## src/rtl/mmc1_pkg.sv

```systemverilog
// mmc1_pkg: shared types and constants for the MMC1 serial register port.
//   reg_sel_e  - target register chosen by CPU A14:A13 on the fifth write
//   mirror_e   - nametable mirroring encoding held in control[1:0]
//   SR_EMPTY   - shift register value with only the marker bit set
//   CTRL_RESET - control value after reset (PRG mode 3, CHR 8K, one-screen low)
//   PRG_MODE_BITS - control bits forced high by a D7 shift reset
package mmc1_pkg;

    typedef enum logic [1:0] {
        REG_CTRL = 2'd0,
        REG_CHR0 = 2'd1,
        REG_CHR1 = 2'd2,
        REG_PRG  = 2'd3
    } reg_sel_e;

    typedef enum logic [1:0] {
        MIR_ONE_LO = 2'd0,
        MIR_ONE_HI = 2'd1,
        MIR_VERT   = 2'd2,
        MIR_HORZ   = 2'd3
    } mirror_e;

    localparam logic [4:0] SR_EMPTY      = 5'b10000;
    localparam logic [4:0] CTRL_RESET    = 5'h0C;
    localparam logic [4:0] PRG_MODE_BITS = 5'h0C;

endpackage

```

## src/rtl/mmc1_bank_map.sv

```systemverilog
// mmc1_bank_map: combinational PRG/CHR/CIRAM address mapping.
// Ports:
//   ctrl       in  5  control register (mirroring, PRG mode, CHR mode)
//   chr0, chr1 in  5  CHR bank registers
//   prg        in  4  PRG bank register, bank bits only
//   cpu_a14    in  1  live CPU A14
//   ppu_a12_10 in  3  live PPU A12:A10
//   prg_a      out 4  PRG ROM A17:A14
//   chr_a      out 5  CHR A16:A12
//   ciram_a10  out 1  nametable select
module mmc1_bank_map
    import mmc1_pkg::*;
(
    input  logic [4:0] ctrl,
    input  logic [4:0] chr0,
    input  logic [4:0] chr1,
    input  logic [3:0] prg,
    input  logic       cpu_a14,
    input  logic [2:0] ppu_a12_10,
    output logic [3:0] prg_a,
    output logic [4:0] chr_a,
    output logic       ciram_a10
);

    logic ppu_a12;
    logic ppu_a11;
    logic ppu_a10;

    assign ppu_a12 = ppu_a12_10[2];
    assign ppu_a11 = ppu_a12_10[1];
    assign ppu_a10 = ppu_a12_10[0];

    always_comb begin
        ciram_a10 = 1'b0;
        case (mirror_e'(ctrl[1:0]))
            MIR_ONE_LO: ciram_a10 = 1'b0;
            MIR_ONE_HI: ciram_a10 = 1'b1;
            MIR_VERT:   ciram_a10 = ppu_a10;
            MIR_HORZ:   ciram_a10 = ppu_a11;
            default:    ciram_a10 = 1'b0;
        endcase
    end

    // Modes 0/1 switch 32K, so bank bit 0 comes from the CPU address.
    // Mode 2 fixes the first bank at $8000; mode 3 fixes the last at $C000.
    always_comb begin
        prg_a = 4'h0;
        case (ctrl[3:2])
            2'b00, 2'b01: prg_a = {prg[3:1], cpu_a14};
            2'b10:        prg_a = cpu_a14 ? prg : 4'h0;
            2'b11:        prg_a = cpu_a14 ? 4'hF : prg;
            default:      prg_a = 4'h0;
        endcase
    end

    // 8K mode ignores chr0[0] and chr1 entirely; 4K mode uses both banks.
    always_comb begin
        chr_a = 5'h00;
        if (ctrl[4])
            chr_a = ppu_a12 ? chr1 : chr0;
        else
            chr_a = {chr0[4:1], ppu_a12};
    end

endmodule

```

## src/rtl/mmc1_serial_ctrl.sv

```systemverilog
// mmc1_serial_ctrl: MMC1 serial register port, clocked implementation.
// Collects D0 over five accepted writes to $8000-$FFFF and commits the
// value into control/CHR0/CHR1/PRG chosen by A14:A13 of the fifth write.
// Optional feature macro: MMC1_CONSEC_WRITE_FILTER_EN drops a write that
// directly follows another write cycle (6502 read-modify-write dummy write).
// Ports:
//   ck, res            clock; synchronous active-high reset
//   cpu_cyc, cpu_wr    end-of-CPU-cycle strobe and its write qualifier
//   cpu_a14_13         register select, used on the fifth write only
//   cpu_d0, cpu_d7     serial data bit; shift-register reset request
//   cpu_a14, ppu_a12_10 live addresses for bank mapping
//   prg_a, chr_a, ciram_a10, wram_dis  mapped outputs
//   reg_wr, reg_sel    registered one-ck commit pulse and its target
module mmc1_serial_ctrl
    import mmc1_pkg::*;
(
    input  logic       ck,
    input  logic       res,
    input  logic       cpu_cyc,
    input  logic       cpu_wr,
    input  logic [1:0] cpu_a14_13,
    input  logic       cpu_d0,
    input  logic       cpu_d7,
    input  logic       cpu_a14,
    input  logic [2:0] ppu_a12_10,
    output logic [3:0] prg_a,
    output logic [4:0] chr_a,
    output logic       ciram_a10,
    output logic       wram_dis,
    output logic       reg_wr,
    output logic [1:0] reg_sel
);

    logic [4:0] sr;
    logic [4:0] ctrl_q;
    logic [4:0] chr0_q;
    logic [4:0] chr1_q;
    logic [4:0] prg_q;
    logic [4:0] shifted;
    logic       accept;

    assign shifted = {cpu_d0, sr[4:1]};

`ifdef MMC1_CONSEC_WRITE_FILTER_EN
    logic prev_wr;

    // Tracks every CPU cycle, including writes that were themselves dropped.
    always_ff @(posedge ck) begin
        if (res)
            prev_wr <= 1'b0;
        else if (cpu_cyc)
            prev_wr <= cpu_wr;
    end

    assign accept = cpu_cyc & cpu_wr & ~prev_wr;
`else
    assign accept = cpu_cyc & cpu_wr;
`endif

    always_ff @(posedge ck) begin
        if (res) begin
            sr      <= SR_EMPTY;
            ctrl_q  <= CTRL_RESET;
            chr0_q  <= 5'h00;
            chr1_q  <= 5'h00;
            prg_q   <= 5'h00;
            reg_wr  <= 1'b0;
            reg_sel <= 2'b00;
        end else begin
            reg_wr <= 1'b0;
            if (accept) begin
                if (cpu_d7) begin
                    sr     <= SR_EMPTY;
                    ctrl_q <= ctrl_q | PRG_MODE_BITS;
                end else if (sr[0]) begin
                    // Marker has reached bit 0: this is the fifth bit.
                    sr      <= SR_EMPTY;
                    reg_wr  <= 1'b1;
                    reg_sel <= cpu_a14_13;
                    case (reg_sel_e'(cpu_a14_13))
                        REG_CTRL: ctrl_q <= shifted;
                        REG_CHR0: chr0_q <= shifted;
                        REG_CHR1: chr1_q <= shifted;
                        REG_PRG:  prg_q  <= shifted;
                        default:  ctrl_q <= ctrl_q;
                    endcase
                end else begin
                    sr <= shifted;
                end
            end
        end
    end

    assign wram_dis = prg_q[4];

    mmc1_bank_map u_bank_map (
        .ctrl       (ctrl_q),
        .chr0       (chr0_q),
        .chr1       (chr1_q),
        .prg        (prg_q[3:0]),
        .cpu_a14    (cpu_a14),
        .ppu_a12_10 (ppu_a12_10),
        .prg_a      (prg_a),
        .chr_a      (chr_a),
        .ciram_a10  (ciram_a10)
    );

endmodule

```

## config.mk

```make
export PLATFORM = ihp-sg13g2
export DESIGN_NAME = mmc1_serial_ctrl
export DESIGN_NICKNAME = d
export VERILOG_FILES = /design/src/rtl/mmc1_pkg.sv /design/src/rtl/mmc1_bank_map.sv /design/src/rtl/mmc1_serial_ctrl.sv
export SDC_FILE = /design/constraint.sdc
export NUM_CORES = 1
export LEC_CHECK = 0
export BUFFER_PORTS_ARGS = -buffer_cell sg13g2_buf_2
export CORE_MARGIN = 25
export CORE_UTILIZATION = 45
export CTS_CLUSTER_SIZE = 6
export DETAILED_ROUTE_END_ITERATION = 10
export PLACE_DENSITY = 0.7
export SLEW_MARGIN = 20
export SYNTH_ARGS = -nofsm -noshare
export SYNTH_HDL_FRONTEND = slang
export SYNTH_SLANG_ARGS = --single-unit
```

## constraint.sdc

```tcl
create_clock -name ck -period 1.05 [get_ports ck]
set_input_delay 0.105 -clock ck [delete_from_list [all_inputs] [get_ports ck]]
set_output_delay 0.105 -clock ck [all_outputs]
set_load 0.01 [all_outputs]
```

## ihp-sg13g2_excerpts/config.mk

```make
# Some lines of ihp-sg13g2/config.mk
# A value set with ?= is a default, which the design's own settings replace.
export DONT_USE_CELLS += \
sg13g2_lgcp_1 \
sg13g2_sighold \
sg13g2_slgcp_1 \
sg13g2_dfrbp_2
export MIN_ROUTING_LAYER    ?= Metal2
export MAX_ROUTING_LAYER    ?= Metal5
```

## ihp-sg13g2_excerpts/tech.lef

```lef
# Some lines of ihp-sg13g2/lef/sg13g2_tech.lef
LAYER Metal2
  TYPE ROUTING ;
  DIRECTION VERTICAL ;
  PITCH 0.48 ;
  WIDTH 0.20 ;
END Metal2
LAYER Metal3
  TYPE ROUTING ;
  DIRECTION HORIZONTAL ;
  PITCH 0.42 ;
  WIDTH 0.20 ;
END Metal3
LAYER Metal4
  TYPE ROUTING ;
  DIRECTION VERTICAL ;
  PITCH 0.48 ;
  WIDTH 0.20 ;
END Metal4
LAYER Metal5
  TYPE ROUTING ;
  DIRECTION HORIZONTAL ;
  PITCH 0.42 ;
  WIDTH 0.20 ;
END Metal5
# Some lines of ihp-sg13g2/lef/sg13g2_stdcell.lef
SITE CoreSite
  CLASS CORE ;
  SIZE 0.48 BY 3.78 ;
END CoreSite
```

## ihp-sg13g2_excerpts/setRC.tcl

```tcl
# Some lines of ihp-sg13g2/setRC.tcl
# Resistance in kohm and capacitance in pF, per um of wire. Final timing uses extracted values instead.
set_layer_rc -layer Metal2 -resistance 2.53519E-03 -capacitance 1.69121E-04
set_layer_rc -layer Metal3 -resistance 1.54329E-03 -capacitance 1.82832E-04
set_layer_rc -layer Metal4 -resistance 6.31424E-04 -capacitance 1.66454E-04
set_layer_rc -layer Metal5 -resistance 6.84051E-04 -capacitance 8.57431E-05
set_wire_rc -signal -resistance 2.07259E-03 -capacitance 1.73072E-04
set_wire_rc -clock -resistance 2.48603E-03 -capacitance 1.44812E-04
```

## ihp-sg13g2_excerpts/cells.lib

```liberty
/* Parts of the Liberty data used for synthesis and timing (excerpt, values as in the source).
   Cells: for some kinds of gate, the type with the most instances after synthesis of the first run.
   It also covers part of the worst setup path after synthesis of the first run. Some of that path's
   arcs have their delay table, with only the index points near the path's slews and loads. Where
   several tables fit an arc's edges, the slowest sets its delay; tables that set no delay on this
   path are left out. Further tables are examples, with their first few index points only. Other
   cells, attributes and tables are omitted. */
/* ihp-sg13g2/lib/sg13g2_stdcell_typ_1p20V_25C.lib */
library (sg13g2_stdcell_typ_1p20V_25C) {
  delay_model : table_lookup;
  capacitive_load_unit (1,pf);
  leakage_power_unit : "1pW";
  time_unit : "1ns";
  voltage_unit : "1V";
  nom_temperature : 25;
  nom_voltage : 1.2;
  operating_conditions (sg13g2_stdcell_typ_1p20V_25C) {
    process : 1;
    temperature : 25;
    voltage : 1.2;
  }
  power_lut_template (POWER_7x7ds1) {
    variable_1 : input_transition_time;
    variable_2 : total_output_net_capacitance;
  }
  lu_table_template (TIMING_DELAY_7x7ds1) {
    variable_1 : input_net_transition;
    variable_2 : total_output_net_capacitance;
  }
  power_lut_template (passive_POWER_7x1ds1) {
    variable_1 : input_transition_time;
  }
  cell (sg13g2_a21oi_1) {
    area : 9.072;
    cell_leakage_power : 114.477;
    pin (Y) {
      direction : "output";
      function : "!((A1*A2)+B1)";
    }
    pin (A1) {
      direction : "input";
      capacitance : 0.00301392;
      rise_capacitance : 0.00298592;
      fall_capacitance : 0.00304192;
    }
    pin (A2) {
      direction : "input";
      capacitance : 0.00304949;
      rise_capacitance : 0.00309582;
      fall_capacitance : 0.00300316;
    }
    pin (B1) {
      direction : "input";
      capacitance : 0.00287829;
      rise_capacitance : 0.0029488;
      fall_capacitance : 0.00280779;
    }
  }
  cell (sg13g2_dfrbpq_1) {
    area : 48.9888;
    cell_leakage_power : 510.516;
    pin (Q) {
      direction : "output";
      function : "IQ";
      timing () {
        related_pin : "CLK";
        timing_sense : non_unate;
        timing_type : rising_edge;
        cell_rise (TIMING_DELAY_7x7ds1) {
          index_1 ("0.0186, 0.0966");
          index_2 ("0.001, 0.0234");
          values ( \
            "0.156312, 0.221556", \
            "0.193883, 0.259702" \
          );
        }
      }
    }
    pin (CLK) {
      direction : "input";
      capacitance : 0.00276968;
      rise_capacitance : 0.00296935;
      fall_capacitance : 0.00253673;
      internal_power () {
        rise_power (passive_POWER_7x1ds1) {
          index_1 ("0.0186, 0.0966");
          values ( \
            "0.0110468, 0.0106605" \
          );
        }
      }
    }
    pin (D) {
      direction : "input";
      capacitance : 0.00141962;
      rise_capacitance : 0.00140953;
      fall_capacitance : 0.00142972;
    }
    pin (RESET_B) {
      direction : "input";
      capacitance : 0.00508666;
      rise_capacitance : 0.00509659;
      fall_capacitance : 0.00507838;
    }
    ff (IQ,IQN) {
      clear : "RESET_B'";
      clocked_on : "CLK";
      next_state : "D";
    }
  }
  cell (sg13g2_mux2_1) {
    area : 18.144;
    cell_leakage_power : 246.339;
    pin (X) {
      direction : "output";
      function : "(!S*A0)+(S*A1)";
      timing () {
        related_pin : "S";
        timing_sense : negative_unate;
        timing_type : combinational;
        when : "(A0 * !A1)";
        cell_fall (TIMING_DELAY_7x7ds1) {
          index_1 ("0.174, 0.3294");
          index_2 ("0.001, 0.0234");
          values ( \
            "0.193266, 0.259153", \
            "0.223782, 0.289763" \
          );
        }
      }
      internal_power () {
        related_pin : "S";
        rise_power (POWER_7x7ds1) {
          index_1 ("0.0186, 0.0966, 0.174");
          index_2 ("0.001, 0.0234, 0.039");
          values ( \
            "0.00907677, 0.00945737, 0.00948487", \
            "0.00898543, 0.00934673, 0.00940513", \
            "0.00895423, 0.00924473, 0.00930633" \
          );
        }
      }
    }
    pin (A0) {
      direction : "input";
      capacitance : 0.00278055;
      rise_capacitance : 0.00282301;
      fall_capacitance : 0.00273808;
    }
    pin (A1) {
      direction : "input";
      capacitance : 0.00288461;
      rise_capacitance : 0.0029269;
      fall_capacitance : 0.00284232;
    }
    pin (S) {
      direction : "input";
      capacitance : 0.00505031;
      rise_capacitance : 0.00509659;
      fall_capacitance : 0.00500403;
    }
  }
  cell (sg13g2_nand2_1) {
    area : 7.2576;
    cell_leakage_power : 81.2456;
    pin (Y) {
      direction : "output";
      function : "!(A*B)";
    }
    pin (A) {
      direction : "input";
      capacitance : 0.00288593;
      rise_capacitance : 0.00292764;
      fall_capacitance : 0.00284422;
    }
    pin (B) {
      direction : "input";
      capacitance : 0.00297812;
      rise_capacitance : 0.00309603;
      fall_capacitance : 0.0028602;
    }
  }
  cell (sg13g2_nand2b_1) {
    area : 9.072;
    pin (Y) {
      direction : "output";
      function : "!(!A_N*B)";
      timing () {
        related_pin : "B";
        timing_sense : negative_unate;
        timing_type : combinational;
        cell_fall (TIMING_DELAY_7x7ds1) {
          index_1 ("0.0186, 0.0966");
          index_2 ("0.001, 0.0234");
          values ( \
            "0.0378554, 0.132506", \
            "0.0611691, 0.167966" \
          );
        }
      }
    }
    pin (A_N) {
      direction : "input";
      capacitance : 0.00224218;
      rise_capacitance : 0.0022721;
      fall_capacitance : 0.00221226;
    }
    pin (B) {
      direction : "input";
      capacitance : 0.00302537;
      rise_capacitance : 0.00314371;
      fall_capacitance : 0.00290704;
    }
  }
  cell (sg13g2_nor2b_1) {
    area : 9.072;
    cell_leakage_power : 130.258;
    pin (Y) {
      direction : "output";
      function : "!(A+!B_N)";
    }
    pin (A) {
      direction : "input";
      capacitance : 0.00292348;
      rise_capacitance : 0.00299738;
      fall_capacitance : 0.00284958;
    }
    pin (B_N) {
      direction : "input";
      capacitance : 0.00226593;
      rise_capacitance : 0.00229613;
      fall_capacitance : 0.00223574;
    }
  }
  cell (sg13g2_nor3_2) {
    area : 16.3296;
    pin (Y) {
      direction : "output";
      function : "!(A+B+C)";
      timing () {
        related_pin : "B";
        timing_sense : negative_unate;
        timing_type : combinational;
        cell_rise (TIMING_DELAY_7x7ds1) {
          index_1 ("0.0966, 0.174, 0.3294");
          index_2 ("0.001, 0.0468");
          values ( \
            "0.0892436, 0.298488", \
            "0.103805, 0.324675", \
            "0.121817, 0.374676" \
          );
        }
      }
    }
    pin (A) {
      direction : "input";
      capacitance : 0.00575969;
      rise_capacitance : 0.00569391;
      fall_capacitance : 0.00582547;
    }
    pin (B) {
      direction : "input";
      capacitance : 0.0057518;
      rise_capacitance : 0.00575015;
      fall_capacitance : 0.00575344;
    }
    pin (C) {
      direction : "input";
      capacitance : 0.00557185;
      rise_capacitance : 0.00574315;
      fall_capacitance : 0.00540054;
    }
  }
}
```

# Cells and area after synthesis of the first run, for the excerpt's cell types

Cells by type:

| cell             | number | area (um^2) |
|---|---|---|
| dfrbpq_1         | 28     | 1371.7 |
| nor2b_1          | 26     | 235.9 |
| mux2_1           | 23     | 417.3 |
| a21oi_1          | 16     | 145.2 |
| nand2_1          | 7      | 50.8 |
| nand2b_1         | 4      | 36.3 |
| nor3_2           | 2      | 32.7 |
| other types (15) | 42     | 391.9 |
| total            | 148    | 2681.7 |

# Slew, load and delay along the worst setup path after synthesis of the first run

Ideal clock, no wire load.

Kind: reg2reg
Clock arrival at the launching flip-flop: 0.0000 ns

Arcs:

| cell     | pins     | edge in and out | input slew (ns) | fanout | load (pF) | cell delay (ns) | arrival at the output (ns) |
|---|---|---|---|---|---|---|---|
| dfrbpq_1 | CLK -> Q | rise -> rise    | 0.0000          | 6      | 0.0179    | 0.1964          | 0.1964 |
| nand2b_1 | B -> Y   | rise -> fall    | 0.0820          | 5      | 0.0196    | 0.1438          | 0.3402 |
| nor3_2   | B -> Y   | fall -> rise    | 0.1268          | 5      | 0.0255    | 0.2092          | 0.5494 |
| mux2_1   | S -> X   | rise -> fall    | 0.1986          | 1      | 0.0014    | 0.1994          | 0.7488 |

Data arrival time: 0.7488 ns
Data required time: 0.9280 ns
Slack: 0.1793 ns

==> impl_metrics.json, run 1 <==
{
  "dpl_worst_slack_ps": 12.59,
  "wl_metal2_um": 2579,
  "grt_pass1_vias": 1177,
  "place_congestion": 0.4892,
  "ant_nets": 0,
  "dr.pass1.iters": 4,
  "die_y_um": 127.2,
  "wl_um": 4549,
  "worstSetupStartpoint": "sr[0]$_SDFFE_PP0P_",
  "start_util_pct": 46.48,
  "rsz0062_at_grt": "false",
  "crit_slowest_cell": "dfrbpq_1",
  "cts_hold_buffers": 0,
  "synth_cell_type_count": 22,
  "timing.rr.start": "sr[0]$_SDFFE_PP0P_",
  "fin_cells": 204,
  "clk_pin_slew_worst_paths_ps": 50,
  "fp.dieW_um": 127.2,
  "cp-end-kind": "flop",
  "setup_tns_ps": 0,
  "finalHoldViolations": 0,
  "fin_worst_skew_ps": 3.917,
  "drv_fanout": 0,
  "worstSetupPathType": "reg -> reg",
  "drtIter0Drc": 39,
  "syn-instance-count": 148,
  "grt_max_degree": 9,
  "postSynthAreaPerCell_um2": 18.12,
  "max_stage_delay_ps": 230,
  "power.density_nw_per_um2": 600.4,
  "critPathRequiredTime_ps": 1130,
  "final_layout_size_suffix_gt1_share_pct": 17.65,
  "coreArea_um2": 5770,
  "irDropWorstVdd_mv": 4.756,
  "drc": 0,
  "io-pin-count": 26,
  "netlist_area_um2": 2682,
  "htree_levels": 2,
  "cts_max_path_buffers": 2,
  "vias": 1106,
  "grtUsageTotal_pct": 4.067,
  "num-fill-cells": 330,
  "finalPower_mw": 1.904,
  "hpwl_um": 3707,
  "wire_per_inst_um": 22.30,
  "post-route-period-util_pct": 89.60,
  "synthToLayoutAreaGrowth_pct": 18.27,
  "viasPerCell": 5.422,
  "synth-warning-count": 1,
  "synth_seq_cells": 28,
  "num_tap_cells": 0,
  "dp_cells": 198,
  "cts_tree": "built",
  "port-buffer-count": 25,
  "hold_path_startpoint": "cpu_d0",
  "grt_pass1_wl_um": 7228,
  "drv_cap": 0,
  "fmax_mhz": 1063,
  "clock_sinks": 28,
  "cts-resized-gates": 0,
  "worst_pin_slew_ps": 263.7,
  "cts_inserted_buffers": 5,
  "period_minus_slack_ps": 940.8,
  "setup_slack_ps": 109.2,
  "rows": 20,
  "antenna_found_initial": 0,
  "min_path_type": "in -> reg",
  "final_cell_mix": "dfrbpq_1, tiehi, nor2b_1, buf_2, mux2_1",
  "die-area_um2": 16180,
  "slew_violations": 0,
  "holdWs_ps": 150.5,
  "status": "finished clean",
  "cp-start-kind": "flop",
  "root_buffer": "buf_4",
  "wl_metal3_um": 1866,
  "clk_latency_ps": 190,
  "layout.nets": 218,
  "cp.arrival_ps": 1020,
  "metal4WireLength_um": 103,
  "grt_overflow": 0,
  "slew_headroom_pct": 89.49,
  "p_leak_nw": 174.3,
  "path_max_fanout": 6,
  "yosysSeqAreaShare_pct": 51.15,
  "setup_viol": 0,
  "crit_chain": "nand2b_1 > nor3_2 > buf_8 > mux2_1",
  "n_antenna_cell": 0
}
worst paths after layout:
| check | to | slack (ps) | cells after the start |
|---|---|---|---|
| max | chr1_q[3]$_SDFFE_PP0P_ | 110 | 4 |
| min | sr[4]$_SDFFE_PP1P_ | 150 | 3 |
| max reg2reg | chr1_q[3]$_SDFFE_PP0P_ | 110 | 4 |
| min reg2reg | sr[2]$_SDFFE_PP0P_ | 320 | 2 |
layout make-up:
| class | instances | area, um^2 | area share (%) |
|---|---|---|---|
| inverters | 3 | 16.33 | 0.5149 |
| tie cells | 28 | 203.2 | 6.407 |
| multi-input cells | 108 | 1212 | 38.22 |
| clock buffers | 5 | 72.58 | 2.288 |
| repair buffers | 32 | 295.7 | 9.325 |
| flip-flops and latches | 28 | 1372 | 43.25 |
logic make-up (layout without fill, tap and decap cells):
kind of cell / Yosys count / after routing / share of synthesized area [%]
other cells: 1 / 28 / 0.2706
simple gates: 65 / 65 / 22.46
buf+inv: 11 / 40 / 3.383
mux: 23 / 23 / 15.56
compound gates: 20 / 20 / 7.172
flops: 28 / 28 / 51.15
power by group:
part           switching (mW)  internal [mW]
sequential            0.00196           1.42
clock                   0.217          0.176
combinational          0.0549         0.0302
total                   0.273           1.63
critical path, delay by kind of cell, from the launching register on:
kind | cells | cell delay (ps)
and+or+nand+nor | 2 | 310
buffers and inverters | 1 | 120
muxes | 1 | 150
DFF | 1 | 230
synthesized netlist by cell type:
| master | number | area [um^2] |
|---|---|---|
| dfrbpq_1 | 28 | 1372 |
| nor2b_1 | 26 | 235.9 |
| mux2_1 | 23 | 417.3 |
| a21oi_1 | 16 | 145.2 |
| nor2_1 | 9 | 65.32 |
| nand2_1 | 7 | 50.80 |
| buf_1 | 5 | 36.29 |
| nor3_1 | 5 | 45.36 |
| nand2b_1 | 4 | 36.29 |
| inv_1 | 3 | 16.33 |
| nand3_1 | 3 | 27.22 |
| nor4_1 | 3 | 32.66 |
| a221oi_1 | 2 | 29.03 |
| buf_4 | 2 | 29.03 |
| nand3b_1 | 2 | 25.40 |
| nor3_2 | 2 | 32.66 |
| o21ai_1 | 2 | 18.14 |
| or3_2 | 2 | 29.03 |
| and2_1 | 1 | 9.072 |
| buf_2 | 1 | 9.072 |
| or3_1 | 1 | 12.70 |
| tiehi | 1 | 7.258 |
routing by layer:
metal | global-route usage [%] | part of all wire (%)
Metal2 | 10.58 | 57
Metal4 | 0 | 2.3
Metal5 | 0 | 0
Metal3 | 6.204 | 41
per-stage QoR:
stage,area [um^2],util (%)
2_1_floorplan,2878,-
3_3_place_gp,3075,53.30
3_5_place_dp,3075,53.30
4_1_cts,3148,54.56
5_1_grt,3172,54.97
6_report,3172,54.97
state kept, by name (all words and copies together), names as in the netlist:
name     count
reg_sel      2
sr           5
chr1_q       5
chr0_q       5
ctrl_q       5
prg_q        5
reg_wr       1
timing repair:
action | in CTS | in global routing
endpoints found under the hold margin | 0 | 0
endpoints found under the setup margin | 0 | 3
setup buffers | 0 | 1
(Power assumes the default switching activity.)
==> run 2, diff against run 1 <==
clock period = 1.16 ns   (was 1.05 ns; I/O delays follow)
==> impl_metrics.json, run 2 (synthesis gave the netlist of run 1 again) <==
{
  "cts_tree": "built",
  "clock_sinks": 28,
  "htree_levels": 2,
  "io-pin-count": 26,
  "p_leak_nw": 174.7,
  "cp-end-kind": "flop",
  "min_path_type": "in -> reg",
  "wl_metal3_um": 1901,
  "slew_headroom_pct": 90.47,
  "cts_hold_buffers": 0,
  "hpwl_um": 3691,
  "vias": 1104,
  "path_max_fanout": 6,
  "setup_tns_ps": 0,
  "drv_cap": 0,
  "grtUsageTotal_pct": 4.028,
  "cts-resized-gates": 0,
  "root_buffer": "buf_4",
  "holdWs_ps": 170.0,
  "final_layout_size_suffix_gt1_share_pct": 16.75,
  "die-area_um2": 16180,
  "worst_pin_slew_ps": 238.9,
  "dpl_worst_slack_ps": 148.0,
  "start_util_pct": 46.48,
  "clk_latency_ps": 190,
  "setup_viol": 0,
  "crit_slowest_cell": "dfrbpq_1",
  "n_antenna_cell": 0,
  "drc": 0,
  "post-route-period-util_pct": 84.90,
  "drv_fanout": 0,
  "cts_inserted_buffers": 5,
  "slew_violations": 0,
  "critPathRequiredTime_ps": 1240,
  "coreArea_um2": 5770,
  "dp_cells": 198,
  "crit_family": "simple AND/OR/NAND/NOR gates",
  "wl_um": 4472,
  "dr.pass1.iters": 4,
  "fmax_mhz": 1015,
  "wire_per_inst_um": 22.03,
  "hold_path_startpoint": "cpu_d0",
  "place_congestion": 0.4854,
  "worstSetupPathType": "reg -> reg",
  "fin_worst_skew_ps": 3.334,
  "max_stage_delay_ps": 240,
  "worstSetupStartpoint": "sr[0]$_SDFFE_PP0P_",
  "die_y_um": 127.2,
  "cts_max_path_buffers": 2,
  "critPathBufInv": 0,
  "crit_chain": "nand2b_1 > nor3_2 > mux2_1",
  "rows": 20,
  "metal4WireLength_um": 80,
  "grt_pass1_wl_um": 7171,
  "grt_pass1_vias": 1182,
  "fin_cells": 203,
  "finalHoldViolations": 0,
  "utilization_pct": 54.53,
  "clk_pin_slew_worst_paths_ps": 50,
  "cp-start-kind": "flop",
  "cp.arrival_ps": 1060,
  "drtIter0Drc": 87,
  "viasPerCell": 5.438,
  "fp.dieW_um": 127.2,
  "rsz0062_at_grt": "false",
  "period_minus_slack_ps": 984.8,
  "setup_slack_ps": 175.2,
  "ant_nets": 0,
  "antenna_found_initial": 0,
  "irDropWorstVdd_mv": 2.626,
  "port-buffer-count": 25,
  "postCtsSetupBuffers": 0,
  "layout.nets": 217,
  "status": "finished clean",
  "grt_overflow": 0,
  "num_tap_cells": 0,
  "wl_metal2_um": 2490,
  "timing.rr.start": "sr[0]$_SDFFE_PP0P_",
  "synthToLayoutAreaGrowth_pct": 17.32,
  "final_cell_mix": "dfrbpq_1, tiehi, nor2b_1",
  "grt_max_degree": 9,
  "power.density_nw_per_um2": 545.5
}
## run 2: changes by cell type in the layout (fill, tap and decap cells not counted)
cell / before / now
buf_1: 5 / 6
buf_2: 26 / 25
buf_8: 1 / 0
## run 2: per-layer routing
layer | share of wire, % | vias up | GRT usage [%]
Metal4 | 1.8 | 0 | 0
Metal5 | 0 | - | 0
Metal2 | 56 | 473 | 10.29
Metal3 | 43 | 16 | 6.293
Metal1 | - | 615 | -
## run 2: final timing paths
path,cells past startpoint,to,slack (ps)
setup / recovery,3,chr1_q[4]$_SDFFE_PP0P_,180
hold / removal,3,sr[4]$_SDFFE_PP1P_,170
setup reg to reg,3,chr1_q[4]$_SDFFE_PP0P_,180
hold reg to reg,2,sr[1]$_SDFFE_PP0P_,320
## run 2: layout make-up
cell class / count / area, um^2
fillers: 330 / 2624
tie cells: 28 / 203.2
multi-input cells: 108 / 1212
repair buffers: 31 / 270.3
clock buffers: 5 / 72.58
flip-flops and latches: 28 / 1372
inverters: 3 / 16.33
## run 2: tightest hold or removal path: cells and delay by family
kind	cells	cell delay, ps
buffers and inverters	1	60
AOI/OAI and AO/OA	1	80
and+or+nand+nor	1	40
## run 2: metrics by stage
stage | instance area [um^2] | power (mW)
after floorplan | 2878 | 1.352
after global placement | 3074 | 1.383
after detailed placement | 3074 | 1.384
after CTS | 3146 | 1.729
after global routing | 3146 | 1.775
final | 3146 | 1.716
## run 2: where the power goes
group	total, mW	internal [mW]	switching, mW
combinational	0.0764	0.0270	0.0494
sequential	1.29	1.29	0.00171
clock	0.349	0.159	0.189
total	1.72	1.48	0.240
==> run 3, diff against run 2 <==
clock period = 0.95 ns   (was 1.16 ns; I/O delays follow)
==> impl_metrics.json, run 3 (synthesis gave the netlist of run 1 again) <==
{
  "cp-end-kind": "primary output",
  "wire_per_inst_um": 22.15,
  "crit_slowest_cell": "dfrbpq_1",
  "final_common_cell": "tiehi",
  "irDropWorstVdd_mv": 4.391,
  "port-buffer-count": 25,
  "post-route-period-util_pct": 90.89,
  "hpwl_um": 3745,
  "synthToLayoutAreaGrowth_pct": 20.37,
  "worstSetupPathType": "reg -> out",
  "root_buffer": "buf_4",
  "io-pin-count": 26,
  "worstSetupStartpoint": "ctrl_q[4]$_SDFFE_PP0P_",
  "grt_overflow": 0,
  "fp.dieW_um": 127.2,
  "start_util_pct": 46.48,
  "clock_sinks": 28,
  "hold_path_end": "sr[4]$_SDFFE_PP1P_",
  "layout.nets": 225,
  "hold_depth": 3,
  "grt_pass1_vias": 1216,
  "critPathRequiredTime_ps": 850,
  "place_congestion": 0.4873,
  "final_cell_mix": "tiehi, dfrbpq_1, nor2b_1, buf_2, mux2_1",
  "die_y_um": 127.2,
  "drc": 0,
  "fmax_mhz": 1158,
  "clk_pin_slew_worst_paths_ps": 50,
  "rr_worst_depth": 4,
  "worst_pin_slew_ps": 214.2,
  "slew_violations": 0,
  "viasPerCell": 5.573,
  "num-fill-cells": 326,
  "drtIter0Drc": 81,
  "fin_worst_skew_ps": 2.744,
  "cp-start-kind": "flop",
  "power.density_nw_per_um2": 651.7,
  "period_minus_slack_ps": 863.4,
  "cp.arrival_ps": 770,
  "rsz0062_at_grt": "false",
  "p_leak_nw": 170.4,
  "max_stage_delay_ps": 210,
  "cts_inserted_buffers": 5,
  "wl_um": 4673,
  "rows": 20,
  "critPathBufInv": 1,
  "grt_pass1_wl_um": 7509,
  "hold_path_startpoint": "cpu_d0",
  "path_max_fanout": 5,
  "status": "finished clean",
  "r2r_end": "ctrl_q[3]$_SDFFE_PP1P_",
  "grtUsageTotal_pct": 4.219,
  "crit_chain": "nand2_2 > mux2_1 > buf_2",
  "crit_family": "flip-flops",
  "cts_tree": "built",
  "clk_latency_ps": 200,
  "cts_max_path_buffers": 2,
  "n_antenna_cell": 0,
  "drv_cap": 0,
  "finalPower_mw": 2.104,
  "htree_levels": 2,
  "finalHoldViolations": 0,
  "coreArea_um2": 5770,
  "r2r_slack_ps": 100,
  "final_layout_size_suffix_gt1_share_pct": 18.01,
  "vias": 1176,
  "num_tap_cells": 0,
  "ant_nets": 0,
  "setup_tns_ps": 0,
  "timing.rr.start": "sr[0]$_SDFFE_PP0P_",
  "setup_viol": 0,
  "die-area_um2": 16180,
  "slew_headroom_pct": 91.46,
  "antenna_found_initial": 0,
  "drv_fanout": 0,
  "dr.pass1.iters": 4,
  "grt_max_degree": 9,
  "min_path_type": "in -> reg"
}
[run 3: cell types whose count changed in the layout (fill, tap and decap cells not counted), sizes merged]
cell | before | now
buf | 36 | 44
[run 3: worst reg2reg max path: stages (launching register included)]
cell and delay (ps):
dfrbpq_1 200, nand2b_1 120, buf_1 110, nand2b_1 110, a221oi_1 160
[run 3: worst max path at each step]
stage | endpoint | slack, ps | depth (start not counted)
floorplan | chr1_q[0]$_SDFFE_PP0P_ | 80 | 3
finish | chr_a[1] | 90 | 3
global route | ctrl_q[2]$_SDFFE_PP1P_ | 20 | 4
global placement | chr1_q[4]$_SDFFE_PP0P_ | 20 | 5
detailed placement | chr1_q[4]$_SDFFE_PP0P_ | 3 | 5
CTS | chr1_q[2]$_SDFFE_PP0P_ | 50 | 3
[run 3: power breakdown]
part / internal, mW / switching [mW] / total [mW]
registers: 1.57 / 0.00229 / 1.58
logic: 0.0343 / 0.0612 / 0.0955
clock network: 0.195 / 0.236 / 0.431
[run 3: what timing repair did]
item                                    CTS  global route
pin swaps                                 0             1
hold buffers                              0             0
hold endpoints to repair                  0             0
gates resized for setup                   2             0
endpoints found under the setup margin    4             6
setup buffers                             0             4
[run 3: cell type report]
class / count / area, um^2 / share of cell area [%]
Tie cell: 28 / 203.2 / 6.296
Clock buffer: 5 / 72.58 / 2.248
Multi-Input combinational cell: 108 / 1216 / 37.66
Inverter: 3 / 16.33 / 0.5059
Timing Repair Buffer: 39 / 346.6 / 10.74
Sequential cell: 28 / 1374 / 42.55
[run 3: through the flow]
step | std cells | hold WS [ps] | instance area, um^2 | setup WS [ps] | utilization [%]
floorplan | 175 | 246.3 | 2878 | 79.30 | -
global placement | 202 | 295.8 | 3104 | 19.17 | 53.81
detailed placement | 202 | 305.6 | 3104 | 2.675 | 53.81
CTS | 207 | 138.1 | 3182 | 45.80 | 55.16
global route | 211 | 159.0 | 3228 | 15.28 | 55.94
finish | 211 | 148.0 | 3228 | 86.56 | 55.94
[run 3: per-layer routing]
layer,track usage [%],wire [um]
Metal2,11.31,2558
Metal3,6.182,1961
Metal4,0,153
Metal5,0,0
